<file path="config.mk">
export PLATFORM = asap7
export DESIGN_NAME = fifo_ctrl
export DESIGN_NICKNAME = d
export VERILOG_FILES = /design/src/rtl/fifo_ctrl.sv
export SDC_FILE = /design/constraint.sdc
export NUM_CORES = 1
export LEC_CHECK = 0
export BUFFER_PORTS_ARGS = -buffer_cell BUFx2_ASAP7_75t_R
export CORE_MARGIN = 2
export CORE_UTILIZATION = 44
export CORNER = WC
export CTS_CLUSTER_SIZE = 14
export DETAILED_ROUTE_END_ITERATION = 10
export GPL_ROUTABILITY_DRIVEN = 1
export PLACE_DENSITY = 0.7
export REMOVE_ABC_BUFFERS = 1
export SLEW_MARGIN = 40
export SYNTH_ARGS = -nofsm -noshare
export SYNTH_HDL_FRONTEND = slang
export SYNTH_SLANG_ARGS = --single-unit
</file>
<file path="constraint.sdc">
# times in ps, capacitances in fF
create_clock -name clk -period 430 [get_ports clk]
set_input_delay 86 -clock clk [delete_from_list [all_inputs] [get_ports clk]]
set_output_delay 86 -clock clk [all_outputs]
set_load 0.5 [all_outputs]
</file>
<file path="src/rtl/fifo_ctrl.sv">
// FIFO control FSM: occupancy tracking, read/write enables and full/empty status.
// Optional sticky overflow/underflow flags are enabled by defining FIFO_CTRL_ERR_FLAGS_EN.
//
//   state      | meaning
//   -----------+--------------------------------------------
//   ST_EMPTY   | occupancy == 0, reads are refused
//   ST_PARTIAL | 0 < occupancy < MEMORY_DEPTH, both accepted
//   ST_FULL    | occupancy == MEMORY_DEPTH, writes are refused
module fifo_ctrl #(
  parameter int MEMORY_DEPTH = 4,
  parameter int ADDRESS_SIZE = 2
) (
  input  logic                  clk,
  input  logic                  rst_n,
  input  logic                  wr_req,
  input  logic                  rd_req,
  output logic                  cw_en,
  output logic                  cr_en,
  output logic                  full,
  output logic                  empty,
  output logic [ADDRESS_SIZE:0] fill_count,
  output logic                  overflow,
  output logic                  underflow
);

  typedef enum logic [1:0] {
    ST_EMPTY   = 2'd0,
    ST_PARTIAL = 2'd1,
    ST_FULL    = 2'd2
  } state_t;

  localparam logic [ADDRESS_SIZE:0] DEPTH_C = (ADDRESS_SIZE+1)'(MEMORY_DEPTH);
  localparam logic [ADDRESS_SIZE:0] ONE_C   = (ADDRESS_SIZE+1)'(1);
  localparam logic [ADDRESS_SIZE:0] ZERO_C  = '0;

  state_t                state_q, state_d;
  logic [ADDRESS_SIZE:0] count_q, count_d;

  assign cw_en      = wr_req && (state_q != ST_FULL);
  assign cr_en      = rd_req && (state_q != ST_EMPTY);
  assign full       = (state_q == ST_FULL);
  assign empty      = (state_q == ST_EMPTY);
  assign fill_count = count_q;

  always_comb begin
    count_d = count_q;
    if (cw_en && !cr_en) begin
      count_d = count_q + ONE_C;
    end else if (cr_en && !cw_en) begin
      count_d = count_q - ONE_C;
    end
  end

  always_comb begin
    state_d = state_q;
    case (state_q)
      ST_EMPTY: begin
        // A depth-1 FIFO goes straight between the end states.
        if (cw_en) state_d = (MEMORY_DEPTH == 1) ? ST_FULL : ST_PARTIAL;
      end
      ST_PARTIAL: begin
        if (count_d == ZERO_C) begin
          state_d = ST_EMPTY;
        end else if (count_d == DEPTH_C) begin
          state_d = ST_FULL;
        end
      end
      ST_FULL: begin
        if (cr_en) state_d = (MEMORY_DEPTH == 1) ? ST_EMPTY : ST_PARTIAL;
      end
      default: state_d = ST_EMPTY;
    endcase
  end

  always_ff @(posedge clk) begin
    if (!rst_n) begin
      state_q <= ST_EMPTY;
      count_q <= ZERO_C;
    end else begin
      state_q <= state_d;
      count_q <= count_d;
    end
  end

`ifdef FIFO_CTRL_ERR_FLAGS_EN
  logic overflow_q, overflow_d;
  logic underflow_q, underflow_d;

  assign overflow_d  = overflow_q  || (wr_req && (state_q == ST_FULL));
  assign underflow_d = underflow_q || (rd_req && (state_q == ST_EMPTY));

  always_ff @(posedge clk) begin
    if (!rst_n) begin
      overflow_q  <= 1'b0;
      underflow_q <= 1'b0;
    end else begin
      overflow_q  <= overflow_d;
      underflow_q <= underflow_d;
    end
  end

  assign overflow  = overflow_q;
  assign underflow = underflow_q;
`else
  assign overflow  = 1'b0;
  assign underflow = 1'b0;
`endif

endmodule

</file>
# Word level (Yosys, flattened, before mapping)
# Index checks and enable logic that the tools add are counted.
# Widths: inputs -> output; s select.
# word_totals
ff_bits	5
latch_bits	0
ramBits	0
romBits	0
input_bits	4
word_cells	28
n_memories	0
# op_classes
add_sub_neg	2
mul	0
n_div	0
magnitude_cmp	0
eq_ne	7
shifts	0
muxes	7
bitwise	0
reduce_logical	10
# ops
operator	n
$mux 2	4
$mux 3	2
$ne 2x2->1 const B	3
$pmux 2 s3	1
$logic_and 1x1->1	4
$add 3x1->3 const B	1
$eq 3x3->1 const B	1
$logic_not 3->1	1
$ne 3x3->1 const B	1
$reduce_and 3->1	1
$sub 3x1->3 const B	1
$eq 2x1->1 const B	1
$eq 2x2->1 const B	1
$logic_not 1->1	2
$logic_not 2->1	1
$reduce_bool 2->1	1

# Logic depth before layout (Yosys ltp)
# Gate-level depths: netlist of run 1.
# logic_depth
depth_word	10
depth_mapped	6
mapped_depth_nobuf	5

# Worst setup path before layout of run 1
# OpenSTA, ideal clock, no wires.
# synth_path
kind	flip-flop to flip-flop
startpoint	register count_q[0], in the netlist fill_count[0]
endpoint	register count_q[2], in the netlist fill_count[2]
setup_time_ps	29.1
t_arrival_ps	293.8
required_ps	400.9
path_slack_ps	107.1
stages_incl_launch_ff	7
synth_period_minus_slack_ps	322.9
path_cell_list	DFFHQNx1 > BUFx12f > NOR2x1 > AND3x1 > OR3x1 > AO21x1 > AND3x2
# synth_via
elab_chain_cells	3
elab_cells_between_ends	4
classes_between	2 x add/sub; 2 x mux
# synth_lines
item	line_no	rtl
start, declared	37	logic [ADDRESS_SIZE:0] count_q, count_d;
start signal, assigned	81	count_q <= count_d;
$sub 3x1->3	50	count_d = count_q - ONE_C;
$mux 3	49	end else if (cr_en && !cw_en) begin
$mux 3 *	47	if (cw_en && !cr_en) begin
# Mark *: on every way between the ends. The rest lies on a longest branch, timed or not.
# A chain may end at the register's enable or synchronous reset.

# Worst setup path after layout of run 1
# layout_path
startpoint	register state_q[1]
endpoint	output cw_en
# layout_via
elab_chain_cells	2
# layout_lines
item	line_no	rtl
start, declared	36	state_t state_q, state_d;
start signal, assigned	80	state_q <= state_d;
$ne 2x2->1	39	assign cw_en = wr_req && (state_q != ST_FULL);
$logic_and 1x1->1	39	
end, declared	17	output logic cw_en,
# No other way between the ends.

==> results of run 1 <==
## sequential cells by signal, summed over array words and instances, names as in the netlist
signal and flops:
state_q 2, fill_count 3
## routing by layer
metal / wire (um) / track usage (%)
M2: 48 / 5.14
M3: 68 / 5.49
M4: 23 / 1.80
M5: 12 / 1.82
M6: 0 / 0
M7: 0 / 0
## synth_stat cells (all sizes together)
cell type	instances
OR4	1
NAND3	1
AO221	2
AO32	1
AO21	7
NOR2	3
OA211	2
AND4	1
BUF	8
NAND2	5
AND2	5
AO22	1
OR3	7
AOI21	2
AND3	5
XNOR2	2
INV	9
OAI21	2
DFFHQN	5
TIELO	1
## how the worst max path moves through the flow
| stage | endpoint | slack, ps | cells after the start |
|---|---|---|---|
| 2_1_floorplan | fill_count[2]$_SDFF_PN0_ | 64 | 5 |
| 3_3_place_gp | state_q[1]$_SDFFE_PN0P_ | 60 | 6 |
| 3_5_place_dp | state_q[1]$_SDFFE_PN0P_ | 54 | 6 |
| 4_1_cts | cw_en | 51 | 4 |
| 5_1_grt | cw_en | 41 | 4 |
| 6_report | cw_en | 54 | 4 |
## area by class of cell
cell class | count | area [sq um] | share of cell area, %
Timing Repair Buffer | 11 | 0.802 | 8.96
Tie cell | 2 | 0.0875 | 0.977
Multi-Input combinational cell | 47 | 4.84 | 54.1
Clock buffer | 4 | 0.292 | 3.26
Sequential cell | 5 | 1.46 | 16.3
Inverter | 9 | 0.598 | 6.68
Tap cell | 30 | 0.875 | 9.77
## critical path: stages, from the launching register on
cell      delay, ps
DFFHQNx1        121
INVx3            33
AND2x2           42
NOR2x1           15
BUFx2            26
## per-stage QoR
step / instances / utilization (%) / hold WS, ps / total power [mW]
floorplan: 63 / - / 89.3 / 0.0289
global placement: 104 / 50.8 / 127 / 0.0333
detailed placement: 104 / 50.8 / 127 / 0.0334
CTS: 108 / 52.5 / 68.6 / 0.0448
global route: 108 / 52.5 / 68.9 / 0.0465
finish: 108 / 52.5 / 69.3 / 0.0446
## power by group through the flow
stage / combinational, mW / sequential, mW / clock, mW
after CTS: 0.0176 / 0.0155 / 0.0117
after global placement: 0.0175 / 0.0158 / 0
after floorplan: 0.0129 / 0.0161 / 0
final: 0.0175 / 0.0156 / 0.0115
after global routing: 0.0185 / 0.0157 / 0.0123
after detailed placement: 0.0176 / 0.0158 / 0
## logic make-up (layout without fill, tap and decap cells)
group | count (synthesis) | in the layout | synth area share (%)
AO/OA/AOI/OAI | 17 | 17 | 22.8
XOR/XNOR | 2 | 2 | 4.14
buffers and inverters | 17 | 24 | 21.8
flip-flops | 5 | 5 | 18.0
other | 1 | 2 | 0.540
AND/OR/NAND/NOR | 28 | 28 | 32.7
==> results_dict.tcl, run 1 <==
set metrics [dict create \
    status "completed" \
    fp.dieH_um 8.29 \
    worstMarginPinSlew_ps 127 \
    period_minus_slack_ps 376 \
    switching_share_pct 33.4 \
    num_rows 15 \
    hold_path_class "primary input to flop" \
    worst-path-max-fanout 8 \
    worstSetupPathType "flop to primary output" \
    post-cts-setup-buffer-count 0 \
    synth_top_cell_area_share_pct 18.0 \
    layout_commonest_cell "BUFx2" \
    nets 83 \
    final_area_sq_um 8.95 \
    dieArea_sq_um 68.8 \
    vias 622 \
    synth_cell_types 30 \
    synth_warnings 1 \
    cts.sinks 5 \
    skew_ps 2.23 \
    cts.path.max_buffers 2 \
    arrival_ps 290 \
    initial_core_util_pct 47.5 \
    p_leak_nw 97.0 \
    cp-end-kind "primary output" \
    drt-initial-drc-count 31 \
    setup_viol 0 \
    areaGrowthSynthToFinish_pct 10.4 \
    cts_tree "built" \
    worst_slack_ps 54.2 \
    min_path_cells 2 \
    combinationalPowerShare_pct 39.3 \
    slew_headroom_pct 60.2 \
    drive_gt1_share_pct 39.7 \
    netlist_top_cells_area "DFFHQNx1, AO21x1, OR3x1, BUFx12f, NAND2x1" \
    avgViaCountPerCell 5.76 \
    place_area_sq_um 8.66 \
    avgRoutedWirePerCell_um 1.41 \
    gp_congestion 0.508 \
    slew_violations 0 \
    period_share_pct 87.4 \
    layout_common_cells "BUFx2, OR3x1, AO21x1" \
    rsz0062_at_grt "false" \
    hold_violations 0 \
    ios 13 \
    cts_buffers 3 \
    power_switching_uw 14.9 \
    grt.total_usage_pct 2.89 \
    ant_nets 0 \
    rr_startpoint "fill_count[0]$_SDFF_PN0_" \
    die_w_um 8.29 \
    r2r_cells 6 \
    gr-total-overflow 0 \
    hold_path_end "state_q[0]$_SDFFE_PN0P_" \
    diodes 0 \
    maxCapViolCount 0 \
    worstSetupStartpoint "state_q[1]$_SDFFE_PN0P_" \
    p_clk_share_pct 25.8 \
    setup_tns_ps 0 \
    cts-resized-gates 0 \
    route.detailed.drc 0 \
    rrSetupSlack_ps 57 \
    clk_latency_ps 52 \
    port_buffers 10 \
    wirelength_um 152 \
    required_ps 344 \
    yosysSeqAreaShare_pct 18.0 \
    hp-start "rst_n" \
    grt_max_degree 10 \
    syn_area_sq_um 8.11 \
    powerDensity_mw_per_mm2 4980 \
    htreeDepth 1 \
    p_int_uw 29.6 \
    synth_seq_cells 5 \
    peakVddDrop_v 0.00123 \
    start_kind "flop" \
    drt-pass1-iter-count 4 \
    cts_hold_buf 0 \
    fillers 110 \
    dp_hpwl_um 128 \
    seq_power_share_pct 34.9 \
    grt_pass1_wl_um 253 \
    clk_pin_slew_ps 18 \
    cts_root_buf "BUFx2" \
    fmax_mhz 2660 \
    grt_pass1_vias 594 \
    r2r_end "state_q[1]$_SDFFE_PN0P_" \
    fp.coreArea_sq_um 17.1 \
    netlist_instances 70 \
    dp_worst_setup_slack_ps 54.5 \
    yosysTopAreaCell "DFFHQNx1" \
    syn_area_per_cell_sq_um 0.116 \
]
(Power assumes the default switching activity.)
==> run 2, diff against run 1 <==
- CORE_MARGIN: 2 -> 1.5
- CTS_CLUSTER_DIAMETER: unset -> 8
==> run 2 against run 1 <==
  * Flip-flop and latch count unchanged
  * Sequential share of layout area stayed put
  * Sequential power about the same
  * Wire length grew 0.66%
  * Critical endpoint unchanged
  * Global-route usage is 1.1 points higher
  * Worst setup slack improved by 1.2 ps
  * Clock power about the same
  * Design area unchanged
  * Clock-buffer cell count stayed put
==> results_dict.tcl, run 2 (same netlist as run 1, synthesis figures left out) <==
set metrics [dict create \
    status "completed" \
    p_leak_nw 97.0 \
    place_area_sq_um 8.66 \
    fp.dieH_um 7.29 \
    clk_latency_ps 52 \
    cts_hold_buf 0 \
    period_minus_slack_ps 375 \
    die_w_um 7.29 \
    hp-start "rst_n" \
    largest_reg_flops 3 \
    ant_nets 0 \
    r2r_cells 6 \
    layout_common_cells "BUFx2, OR3x1, AO21x1" \
    skew_ps 2.29 \
    cts.sinks 5 \
    m2_usage_pct 7.48 \
    slew_headroom_pct 58.9 \
    gr-total-overflow 0 \
    avgViaCountPerCell 5.79 \
    cts.path.max_buffers 2 \
    switching_share_pct 33.9 \
    worst-path-max-fanout 8 \
    hold_path_class "primary input to flop" \
    drt-pass1-iter-count 2 \
    drt-initial-drc-count 21 \
    post-cts-setup-buffer-count 0 \
    vias 625 \
    required_ps 344 \
    fillers 110 \
    grt_pass1_vias 620 \
    rr_startpoint "fill_count[0]$_SDFF_PN0_" \
    hold_violations 0 \
    hold_path_end "state_q[0]$_SDFFE_PN0P_" \
    cts_tree "built" \
    peakVddDrop_v 0.00187 \
    diodes 0 \
    rrSetupSlack_ps 60 \
    drive_gt1_share_pct 39.7 \
    dieArea_sq_um 53.2 \
    htreeDepth 1 \
    wirelength_um 153 \
    worstMarginPinSlew_ps 131 \
    grt_pass1_wl_um 262 \
    fmax_mhz 2670 \
    route.detailed.drc 0 \
    powerDensity_mw_per_mm2 5020 \
    cp_slowest_cell "DFFHQNx1" \
    arrival_ps 289 \
    grt_max_degree 10 \
    setup_viol 0 \
    seq_power_share_pct 34.5 \
    cp-end-kind "primary output" \
    grt_busiest_layer "M3" \
    r2r_end "state_q[1]$_SDFFE_PN0P_" \
    avgRoutedWirePerCell_um 1.42 \
    start_kind "flop" \
    gp_congestion 0.497 \
    num_rows 15 \
    power_switching_uw 15.2 \
    cts_root_buf "BUFx2" \
    fp.coreArea_sq_um 17.3 \
    port_buffers 10 \
    crit_chain "INVx3 -> AND2x2 -> NOR2x1 -> BUFx2" \
    crit_family "flip-flops" \
    nets 83 \
    rsz0062_at_grt "false" \
    slew_violations 0 \
    clk_pin_slew_ps 19 \
    grtUsagem3_pct 7.85 \
    combinationalPowerShare_pct 39.4 \
    dp_cells 104 \
    crit_path_max_incr_delay_ps 120 \
    ios 13 \
    period_share_pct 87.1 \
    post-layout-total-power_uw 44.9 \
    cts-resized-gates 0 \
    areaGrowthSynthToFinish_pct 10.4 \
    setup_tns_ps 0 \
    dp_hpwl_um 123 \
    p_int_uw 29.6 \
    min_path_cells 2 \
    grt.total_usage_pct 4.00 \
    maxCapViolCount 0 \
    use_m4_pct 1.95 \
    p_clk_share_pct 26.1 \
    worstSetupPathType "flop to primary output" \
    initial_core_util_pct 46.9 \
    cp_num_buf_inv 2 \
    layout_commonest_cell "BUFx2" \
    final_area_sq_um 8.95 \
    cts_buffers 3 \
    instances_no_fill 108 \
]
[run 2: cell counts in the layout (fill, tap and decap cells not counted)]
Identical to the previous run, type by type.
[run 2: layer usage]
metal  vias to the layer above  routed length, um
M7                           -                  0
M6                           0                  0
M5                           0                  9
M4                           9                 16
M3                          36                 77
M2                         334                 50
M1                         246                  -
[run 2: worst reg2reg max path, stage by stage (launching register included)]
cell      delay, ps
DFFHQNx1        104
BUFx2            62
OR3x1            54
AO21x1           34
AO21x1           30
AO221x1          47
AOI21x1          18
[run 2: final cells by class]
type | count | area (sq um) | share of cell area, %
clock buffer | 4 | 0.292 | 3.26
inverter | 9 | 0.598 | 6.68
multi-input combinational | 47 | 4.84 | 54.1
sequential | 5 | 1.46 | 16.3
tap | 30 | 0.875 | 9.77
tie | 2 | 0.0875 | 0.977
timing repair buffer | 11 | 0.802 | 8.96
[run 2: worst max-delay path by stage]
stage,from,cells past startpoint,end
2_1_floorplan,fill_count[0]$_SDFF_PN0_,5,fill_count[2]$_SDFF_PN0_
3_3_place_gp,fill_count[0]$_SDFF_PN0_,6,state_q[1]$_SDFFE_PN0P_
3_5_place_dp,fill_count[0]$_SDFF_PN0_,6,state_q[1]$_SDFFE_PN0P_
4_1_cts,state_q[1]$_SDFFE_PN0P_,4,cw_en
5_1_grt,state_q[1]$_SDFFE_PN0P_,4,cw_en
6_report,state_q[1]$_SDFFE_PN0P_,4,cw_en
[run 2: power by group through the flow]
stage	logic [mW]	clock network [mW]	registers, mW
2_1_floorplan	0.0129	0	0.0161
3_3_place_gp	0.0175	0	0.0157
3_5_place_dp	0.0177	0	0.0157
4_1_cts	0.0177	0.0117	0.0155
5_1_grt	0.0186	0.0123	0.0156
6_report	0.0177	0.0117	0.0155
[run 2: stage by stage]
step / worst slack [ps] / utilization, % / hold WS, ps
after floorplan: 64.0 / - / 89.3
after global placement: 62.9 / 50.1 / 127
after detailed placement: 59.4 / 50.1 / 127
after CTS: 53.8 / 51.8 / 68.9
after global routing: 44.4 / 51.8 / 71.3
final: 55.4 / 51.8 / 69.1
==> run 3, diff against run 2 <==
--- a/config.mk
+++ b/config.mk
@@ -15,4 +15,5 @@
 export GPL_ROUTABILITY_DRIVEN = 1
 export PLACE_DENSITY = 0.7
+export RECOVER_POWER = 50
 export REMOVE_ABC_BUFFERS = 1
 export SLEW_MARGIN = 40
==> constraint.sdc (replaced) <==
# times in ps, capacitances in fF
create_clock -name clk -period 430 [get_ports clk]
set_input_delay 43 -clock clk [delete_from_list [all_inputs] [get_ports clk]]
set_output_delay 43 -clock clk [all_outputs]
set_load 0.5 [all_outputs]
==> run 3 against run 2 <==
  * Sequential power about the same
  * Critical path depth increased by 2
  * Worst setup slack worse by 0.26 ps
  * Largest power group unchanged
  * Flip-flop and latch count is the same
  * Clock-buffer cell count did not move
  * Design area down 0.98%
  * Sequential share of layout area up 0.16 points
==> results_dict.tcl, run 3 (same netlist as run 1, synthesis figures left out) <==
set metrics [dict create \
    status "completed" \
    instances_no_fill 108 \
    worstSetupStartpoint "fill_count[0]$_SDFF_PN0_" \
    gr-total-overflow 0 \
    r2r_cells 6 \
    p_clk_share_pct 26.4 \
    cts_buffers 3 \
    place_area_sq_um 8.66 \
    route.m3.wl_um 77 \
    power_switching_uw 14.9 \
    dieArea_sq_um 53.2 \
    layout_common_cells "BUFx2, OR3x1, AO21x1" \
    setup_tns_ps 0 \
    avgViaCountPerCell 5.77 \
    ant_nets 0 \
    start_kind "flop" \
    cp-end-kind "flop" \
    drive_gt1_share_pct 37.2 \
    layout_commonest_cell "BUFx2" \
    slew_violations 0 \
    worst-path-max-fanout 6 \
    dp_hpwl_um 123 \
    p_int_uw 29.4 \
    fmax_mhz 2670 \
    die_w_um 7.29 \
    post-layout-total-power_uw 44.4 \
    slew_headroom_pct 58.9 \
    grt_max_degree 10 \
    final_area_sq_um 8.86 \
    drt-initial-drc-count 23 \
    diodes 0 \
    postLayoutCoreUtil_pct 51.3 \
    maxCapViolCount 0 \
    dr_wl_m4_um 16 \
    required_ps 466 \
    cts_root_buf "BUFx2" \
    gp_congestion 0.497 \
    cts_tree "built" \
    fp.dieH_um 7.29 \
    dp_worst_setup_slack_ps 59.4 \
    drt-pass1-iter-count 2 \
    skew_ps 2.30 \
    period_share_pct 87.2 \
    post-cts-setup-buffer-count 0 \
    fillers 111 \
    register_area_sq_um 1.46 \
    worst_slack_ps 55.1 \
    setup_viol 0 \
    route.detailed.drc 0 \
    hold_path_class "primary input to flop" \
    htreeDepth 1 \
    vias 623 \
    combinationalPowerShare_pct 38.8 \
    switching_share_pct 33.5 \
    m2_length_um 50 \
    p_leak_nw 92.7 \
    cp-endpoint "fill_count[1]$_SDFF_PN0_" \
    ios 13 \
    nets 83 \
    rr_startpoint "fill_count[0]$_SDFF_PN0_" \
    num_rows 15 \
    dp_cells 104 \
    worstSetupPathType "flop to flop" \
    finalHoldWorstSlack_ps 26.1 \
    clk_latency_ps 52 \
    cts-resized-gates 0 \
    avgRoutedWirePerCell_um 1.42 \
    port_buffers 10 \
    cts.sinks 5 \
    rrSetupSlack_ps 55 \
    clk_pin_slew_ps 19 \
    cts.path.max_buffers 2 \
    arrival_ps 410 \
    initial_core_util_pct 46.9 \
    largest_reg_flops 3 \
    hold_violations 0 \
    grt_pass1_vias 620 \
    multi_input_area_sq_um 4.84 \
    cts_hold_buf 0 \
    r2r_end "fill_count[1]$_SDFF_PN0_" \
    seq_power_share_pct 34.8 \
    wirelength_um 153 \
    powerDensity_mw_per_mm2 5010 \
    period_minus_slack_ps 375 \
    rsz0062_at_grt "false" \
    areaGrowthSynthToFinish_pct 9.36 \
    grt.total_usage_pct 4.00 \
    crit_path_max_incr_delay_ps 104 \
    grt_pass1_wl_um 262 \
    cp_slowest_cell "DFFHQNx1" \
    crit_chain "BUFx2 -> INVx1 -> OR3x1 -> OA211x2 -> OAI21x1 -> AND3x2" \
    peakVddDrop_v 0.00187 \
    worstMarginPinSlew_ps 131 \
    fp.coreArea_sq_um 17.3 \
]
run 3: cell count changes in the layout (fill, tap and decap cells not counted):
cell / before / now
INVx5: 1 / 0
INVx3: 2 / 1
INVx1: 4 / 6
run 3: area by class of cell:
cell class / count / share of cell area [%]
inverter: 9 / 5.76
tap: 30 / 9.87
tie: 2 / 0.987
multi-input combinational: 47 / 54.6
clock buffer: 4 / 3.29
sequential: 5 / 16.4
timing repair buffer: 11 / 9.05
run 3: power by group through the flow:
stage	Sequential [mW]	Combinational, mW	Clock [mW]
after floorplan	0.0161	0.0129	0
after global placement	0.0157	0.0175	0
after detailed placement	0.0157	0.0177	0
after CTS	0.0155	0.0177	0.0117
after global routing	0.0156	0.0182	0.0123
final	0.0155	0.0172	0.0117
run 3: worst min path at each step:
stage	start	cells after the start	endpoint	slack, ps
2_1_floorplan	rst_n	1	state_q[0]$_SDFFE_PN0P_	46
3_3_place_gp	rst_n	2	state_q[0]$_SDFFE_PN0P_	84
3_5_place_dp	rst_n	2	state_q[0]$_SDFFE_PN0P_	84
4_1_cts	rst_n	2	state_q[0]$_SDFFE_PN0P_	26
5_1_grt	rst_n	2	state_q[0]$_SDFFE_PN0P_	28
6_report	rst_n	2	state_q[0]$_SDFFE_PN0P_	26
run 3: routing by layer:
| layer | global-route usage [%] | share of wire, % |
|---|---|---|
| M2 | 7.48 | 33 |
| M4 | 1.95 | 10 |
| M6 | 0 | 0 |
| M3 | 7.85 | 50 |
| M5 | 2.39 | 5.9 |
| M7 | 0 | 0 |
run 3: critical path, delay by kind of cell (launching register included):
family	cells	cell delay, ps
AOI/OAI and AO/OA	2	76
buffers and inverters	2	87
DFF	1	104
and+or+nand+nor	2	90
